### config.mk
export PLATFORM = asap7
export DESIGN_NAME = fft_stream_out_flat
export DESIGN_NICKNAME = d
export VERILOG_FILES = /design/src/rtl/fft_stream_out_if.sv /design/src/rtl/fft_stream_out.sv /design/src/flat_wrapper.sv
export SDC_FILE = /design/constraint.sdc
export NUM_CORES = 2
export LEC_CHECK = 0
export BUFFER_PORTS_ARGS = -buffer_cell BUFx4_ASAP7_75t_R
export CORE_UTILIZATION = 45
export CORNER = BC
export DETAILED_ROUTE_END_ITERATION = 6
export GPL_TIMING_DRIVEN = 0
export PLACE_DENSITY = 0.65
export SLEW_MARGIN = 10
export SYNTH_ARGS = -nofsm -noshare
export SYNTH_HDL_FRONTEND = slang
export SYNTH_SLANG_ARGS = --single-unit
### constraint.sdc
# times in ps, capacitances in fF
create_clock -name clk -period 278 [get_ports clk]
set_clock_uncertainty 10 [all_clocks]
set_input_delay 0 -clock clk [delete_from_list [all_inputs] [get_ports clk]]
set_output_delay 0 -clock clk [all_outputs]
set_load 2 [all_outputs]
### src/rtl/fft_stream_out_if.sv
// Handshake bundle for the FFT frame unloader: a wide frame-capture port on
// the input side and a one-word-per-cycle valid/ready stream on the output.
interface fft_stream_out_if #(
    parameter int bits = 16
);
    logic                    in_valid;
    logic                    in_ready;
    logic [32*2*bits-1:0]    in_data;
    logic                    out_valid;
    logic                    out_ready;
    logic [2*bits-1:0]       out_data;
    logic [4:0]              out_index;
    logic                    out_last;

    // Unloader side: accepts frames, produces the word stream.
    modport master (
        input  in_valid, in_data, out_ready,
        output in_ready, out_valid, out_data, out_index, out_last
    );

    // Environment side: offers frames, consumes the word stream.
    modport slave (
        output in_valid, in_data, out_ready,
        input  in_ready, out_valid, out_data, out_index, out_last
    );
endinterface

### src/rtl/fft_stream_out.sv
// Output unloader for the 32-point FFT: captures a whole complex frame in one
// handshake, then streams it one word per cycle in natural or bit-reversed
// order. Data is passed through bit-exact; fix_bit only documents the format.
module fft_stream_out #(
    parameter int fix_bit = 7,
    parameter int bits    = 16,
    parameter bit BIT_REV = 1'b0
) (
    input  logic             clk,
    input  logic             reset,
    fft_stream_out_if.master bus,
    output logic [15:0]      frame_cnt,
    output logic             drop_err
);
    localparam int W = 2 * bits;

    typedef enum logic {IDLE = 1'b0, STREAM = 1'b1} state_t;

    state_t         state, state_nxt;
    logic [4:0]     idx, idx_nxt;
    logic [W-1:0]   buffer [32];
    logic [4:0]     rd_addr;
    logic           capture;
    logic           beat;
    logic           final_beat;

    if (fix_bit < 0 || fix_bit >= bits) begin : g_bad_format
        $error("fix_bit must lie within one half-word");
    end

    function automatic logic [4:0] bitrev5(input logic [4:0] k);
        return {k[0], k[1], k[2], k[3], k[4]};
    endfunction

    // The last accepted beat frees the buffer, so a new frame may land on that same edge.
    assign bus.in_ready = reset & ((state == IDLE) |
                                   ((state == STREAM) & (idx == 5'd31) & bus.out_ready));
    assign capture      = bus.in_valid & bus.in_ready;
    assign beat         = (state == STREAM) & bus.out_ready;
    assign final_beat   = beat & (idx == 5'd31);

    // Outputs come from state, idx and the buffer only (no path from out_ready).
    assign rd_addr       = BIT_REV ? bitrev5(idx) : idx;
    assign bus.out_valid = (state == STREAM);
    assign bus.out_data  = buffer[rd_addr];
    assign bus.out_index = idx;
    assign bus.out_last  = (state == STREAM) & (idx == 5'd31);

    // Next-state and read-index logic; capture takes priority over returning to idle.
    always_comb begin
        state_nxt = state;
        idx_nxt   = idx;
        if (capture) begin
            state_nxt = STREAM;
            idx_nxt   = 5'd0;
        end else if (final_beat) begin
            state_nxt = IDLE;
            idx_nxt   = 5'd0;
        end else if (beat) begin
            idx_nxt = idx + 5'd1;
        end
    end

    // State and read-index registers.
    always_ff @(posedge clk or negedge reset) begin
        if (!reset) begin
            state <= IDLE;
            idx   <= 5'd0;
        end else begin
            state <= state_nxt;
            idx   <= idx_nxt;
        end
    end

    // Frame buffer: all 32 words written at once on a capture.
    always_ff @(posedge clk or negedge reset) begin
        if (!reset) begin
            for (int i = 0; i < 32; i++) buffer[i] <= '0;
        end else if (capture) begin
            for (int i = 0; i < 32; i++) buffer[i] <= bus.in_data[i*W +: W];
        end
    end

    // Completed-frame counter, wrapping naturally at 16 bits.
    always_ff @(posedge clk or negedge reset) begin
        if (!reset) begin
            frame_cnt <= 16'd0;
        end else if (final_beat) begin
            frame_cnt <= frame_cnt + 16'd1;
        end
    end

    // Sticky flag for frames offered while the buffer was busy.
    always_ff @(posedge clk or negedge reset) begin
        if (!reset) begin
            drop_err <= 1'b0;
        end else if (bus.in_valid & ~bus.in_ready) begin
            drop_err <= 1'b1;
        end
    end
endmodule

### src/flat_wrapper.sv
// flat-port wrapper written by rule: the top's interface ports become plain ports
module fft_stream_out_flat 
#(
    parameter int fix_bit = 7,
    parameter int bits    = 16,
    parameter bit BIT_REV = 1'b0
)
  (clk, reset, frame_cnt, drop_err, bus_in_valid, bus_in_data, bus_out_ready, bus_in_ready, bus_out_valid, bus_out_data, bus_out_index, bus_out_last);
  fft_stream_out_if #(.bits(bits)) bus_i ();
  input  logic clk;
  input  logic reset;
  output logic [15:0] frame_cnt;
  output logic drop_err;
  input wire logic [$bits(bus_i.in_valid)-1:0] bus_in_valid;
  input wire logic [$bits(bus_i.in_data)-1:0] bus_in_data;
  input wire logic [$bits(bus_i.out_ready)-1:0] bus_out_ready;
  output wire logic [$bits(bus_i.in_ready)-1:0] bus_in_ready;
  output wire logic [$bits(bus_i.out_valid)-1:0] bus_out_valid;
  output wire logic [$bits(bus_i.out_data)-1:0] bus_out_data;
  output wire logic [$bits(bus_i.out_index)-1:0] bus_out_index;
  output wire logic [$bits(bus_i.out_last)-1:0] bus_out_last;
  assign bus_i.in_valid = bus_in_valid;
  assign bus_i.in_data = bus_in_data;
  assign bus_i.out_ready = bus_out_ready;
  assign bus_in_ready = bus_i.in_ready;
  assign bus_out_valid = bus_i.out_valid;
  assign bus_out_data = bus_i.out_data;
  assign bus_out_index = bus_i.out_index;
  assign bus_out_last = bus_i.out_last;
  fft_stream_out #(.fix_bit(fix_bit), .bits(bits), .BIT_REV(BIT_REV)) u_core (.clk(clk), .reset(reset), .bus(bus_i), .frame_cnt(frame_cnt), .drop_err(drop_err));
endmodule
==> reports/results.ini <==
[worst_setup_path]
path_cells=BUFx6f -> INVx8 -> BUFx12f -> BUFx12f -> OA211x2 -> OA33x2 -> AND3x4 -> OR3x1 -> BUFx4f
timing.rr.start=u_core.bus.out_index[0]
cp_slowest_cell=DFFASRHQNx1
endpoint_kind=primary output
cp_data_arrival_time_ps=352
critPathTopFamily=buffers and inverters
worstSetupPathType=flop to primary output
crit_path_max_fanout=6
crit_start=u_core.bus.out_index[0]
cpMostUsedCell=BUFx12f
reg2reg_depth=11
cp.required_ps=268
startpoint_type=flop
timing.critical_path.buf_inv=5
cp.depth=9
cpPeakStageDelay_ps=49

[clocking]
clk_latency_ps=88
clock_sinks=1047
cts_tree=built
path_clk_slew_ps=17
cts_made_buffers=55
h-tree-depth=2
cts.path.max_buffers=3
clockRootBuffer=BUFx8

[layout]
fin_area_um2=1250
area_delta_synth_final_pct=61.9
fillerInstances=7549
n_antenna_cell=0
final_layout_size_suffix_gt1_share_pct=55.8
final_cells=11500
nNetsFinal=12100

[pwr]
power_switching_share_pct=38.5
power.total_mw=35.8
powerDensity_nw_per_um2=28600
cellLeakagePower_nw=688
pwr-share-comb_pct=53.2
seq_power_share_pct=34.4
power.switching_mw=13.8
power_frac_clock_pct=12.3
p_int_mw=22.0
ir_drop_mv=11.6

[synthesis]
syn_area_um2=774
ys_seq_area_share_pct=51.3
ys.flop_type=DFFASRHQNx1
synth_top_cell_by_area=DFFASRHQNx1
syn_area_per_cell_um2=0.146
synth_common_cells=AO21x1, DFFASRHQNx1, NOR2x1, AND2x2, OA211x2
synth_top_cells_by_area=DFFASRHQNx1, AO21x1, NOR2x1
yosysWarnings=1
ys_ff_latch=1047
synthCells=5300
synth_top_area_share_pct=51.3
yosysMostFrequentCell=AO21x1
async_flop_share_pct=100
yosysUniqueCellTypes=31

[sta]
finalSetupViolCount=1089
tightest_slew_ps=408
hold_ws_ps=-58.9
hold_viol_final=1028
slew_headroom_pct=-27.6
timing.final.ws_setup_ps=-83.8
fmax_mhz=2760
finalCritPeriodShare_pct=130
drv_slew=77
finalCriticalPeriod_ps=362
rsz0062_at_grt=true

[worst_hold_path]
holdCritStartpoint=bus_in_data[390]
hp-class=input port to flop
hold_path_depth=4

[floorplanning]
io_pins=1085
start_util_pct=45.2
die_h_um=43.5
die_area_um2=1890
row_count=153
dieWidth_um=43.5
core_area_um2=1710

[global_routing]
grt_max_degree=147
grt_pass1_wl_mm=45.3
grt_pass1_vias=63900
grt_overflow=0
track_usage_pct=20.6

[route]
drc=0
drtAntennaViolNets=0
drt_iter0_drc=2430
firstDrtPassIters=5
via_per_inst=7.56
wirelength_mm=39.1
num_vias=87000
routedWlPerCell_um=3.40

[placement]
port_buffers=1084
globalplace.congestion=0.672
dpl-instance-area_um2=945
dp_cells=7822
place_hpwl_mm=26.2
pre_cts_slack_ps=-81.0

[run_status]
violations=negative hold slack, max-slew violations, negative setup slack
status=complete, but fails checks

[job]
drv_cap=0

[per-stage QoR]
stage                     setup TNS, ps  util [%]
after CTS                        -47851      64.5
after global routing             -13260      73.2
after detailed placement         -72740      55.2
final                            -18225      73.2
after floorplan                       0         -
after global placement         -1381180      55.0
[power groups by stage]
stage / registers [mW] / clock network, mW / logic, mW
2_1_floorplan: 11.9 / 0 / 12.2
3_3_place_gp: 12.5 / 0 / 16.3
3_5_place_dp: 12.3 / 0 / 16.4
4_1_cts: 12.2 / 4.36 / 17.7
5_1_grt: 12.4 / 4.51 / 19.2
6_report: 12.3 / 4.42 / 19.0
[cell families (layout without fill, tap and decap cells)]
kind of cell	count (synthesis)	count (layout)	synth area share (%)
AO/OA/AOI/OAI	1753	1753	22.6
AND/OR/NAND/NOR	1702	1702	19.3
flip-flops	1047	1047	51.3
buffers and inverters	782	5558	6.53
XOR/XNOR	15	15	0.313
other	1	1047	0.00565
[area by class of cell]
type	count	area [um^2]	area share [%]
plain buffers	424	48.0	3.83
clock buffers	87	22.5	1.79
clock inverters	13	1.36	0.108
inverters	356	15.7	1.26
multi-input cells	3470	327	26.1
flip-flops and latches	1047	397	31.7
well taps	383	11.2	0.892
tie cells	1047	45.8	3.66
repair buffers	4677	384	30.6
repair inverters	1	0.0875	0.00698
[registers in the layout, indices dropped and copies added (netlist names)]
register / count
u_core.buffer: 1024
u_core.bus.out_index: 5
u_core.drop_err: 1
u_core.frame_cnt: 16
u_core.bus.out_valid: 1
[final timing paths]
path	end	slack, ps
max	bus_out_data[6]	-84
min	u_core.buffer[614]	-59
max reg2reg	u_core.buffer[66]	-27
min reg2reg	u_core.frame_cnt[15]	33
max in group asynchronous	u_core.buffer[937]	-78
min in group asynchronous	u_core.buffer[463]	-16
[layer usage]
layer / global-route usage, % / routed length, um
M7: 0 / 23
M6: 0.0940 / 76
M5: 7.28 / 2630
M4: 9.59 / 7180
M3: 41.5 / 19100
M2: 43.4 / 10000
[placed cells by master (no fill, tap or decap), drive strengths merged]
cell,Yosys,routed
AOI22,48,48
OA33,48,48
NOR2,696,696
AO22,7,7
AO221,7,7
CKINVDC,0,1
OR2,5,5
OA211,361,361
BUF,426,5188
NOR3,1,1
OR3,86,86
AND4,2,2
AO33,1,1
OAI21,32,32
AO21,1209,1209
INV,356,369
XNOR2,15,15
OA21,11,11
TIEHI,1,1047
AND2,520,520
AND3,47,47
DFFASRHQN,1047,1047
OR5,5,5
NAND2,335,335
OR4,5,5
AOI21,1,1
AOI221,28,28
[what timing repair did]
item | CTS | global route
setup buffers | 21 | 15
resized for setup | 499 | 42
gates cloned | 14 | 16
hold endpoints to repair | 1512 | 1035
pin swaps | 29 | 17
hold buffers | 1592 | 1920
endpoints found under the setup margin | 1059 | 1224
[worst reg2reg max path: cells and delay by family, from the launching register on]
kind | cells | stage delay [ps]
buffers and inverters | 7 | 154
flip-flops | 1 | 50
AO/OA/AOI/OAI | 2 | 37
AND/OR/NAND/NOR | 2 | 34
Note: power is estimated with default switching activity, not from simulation.
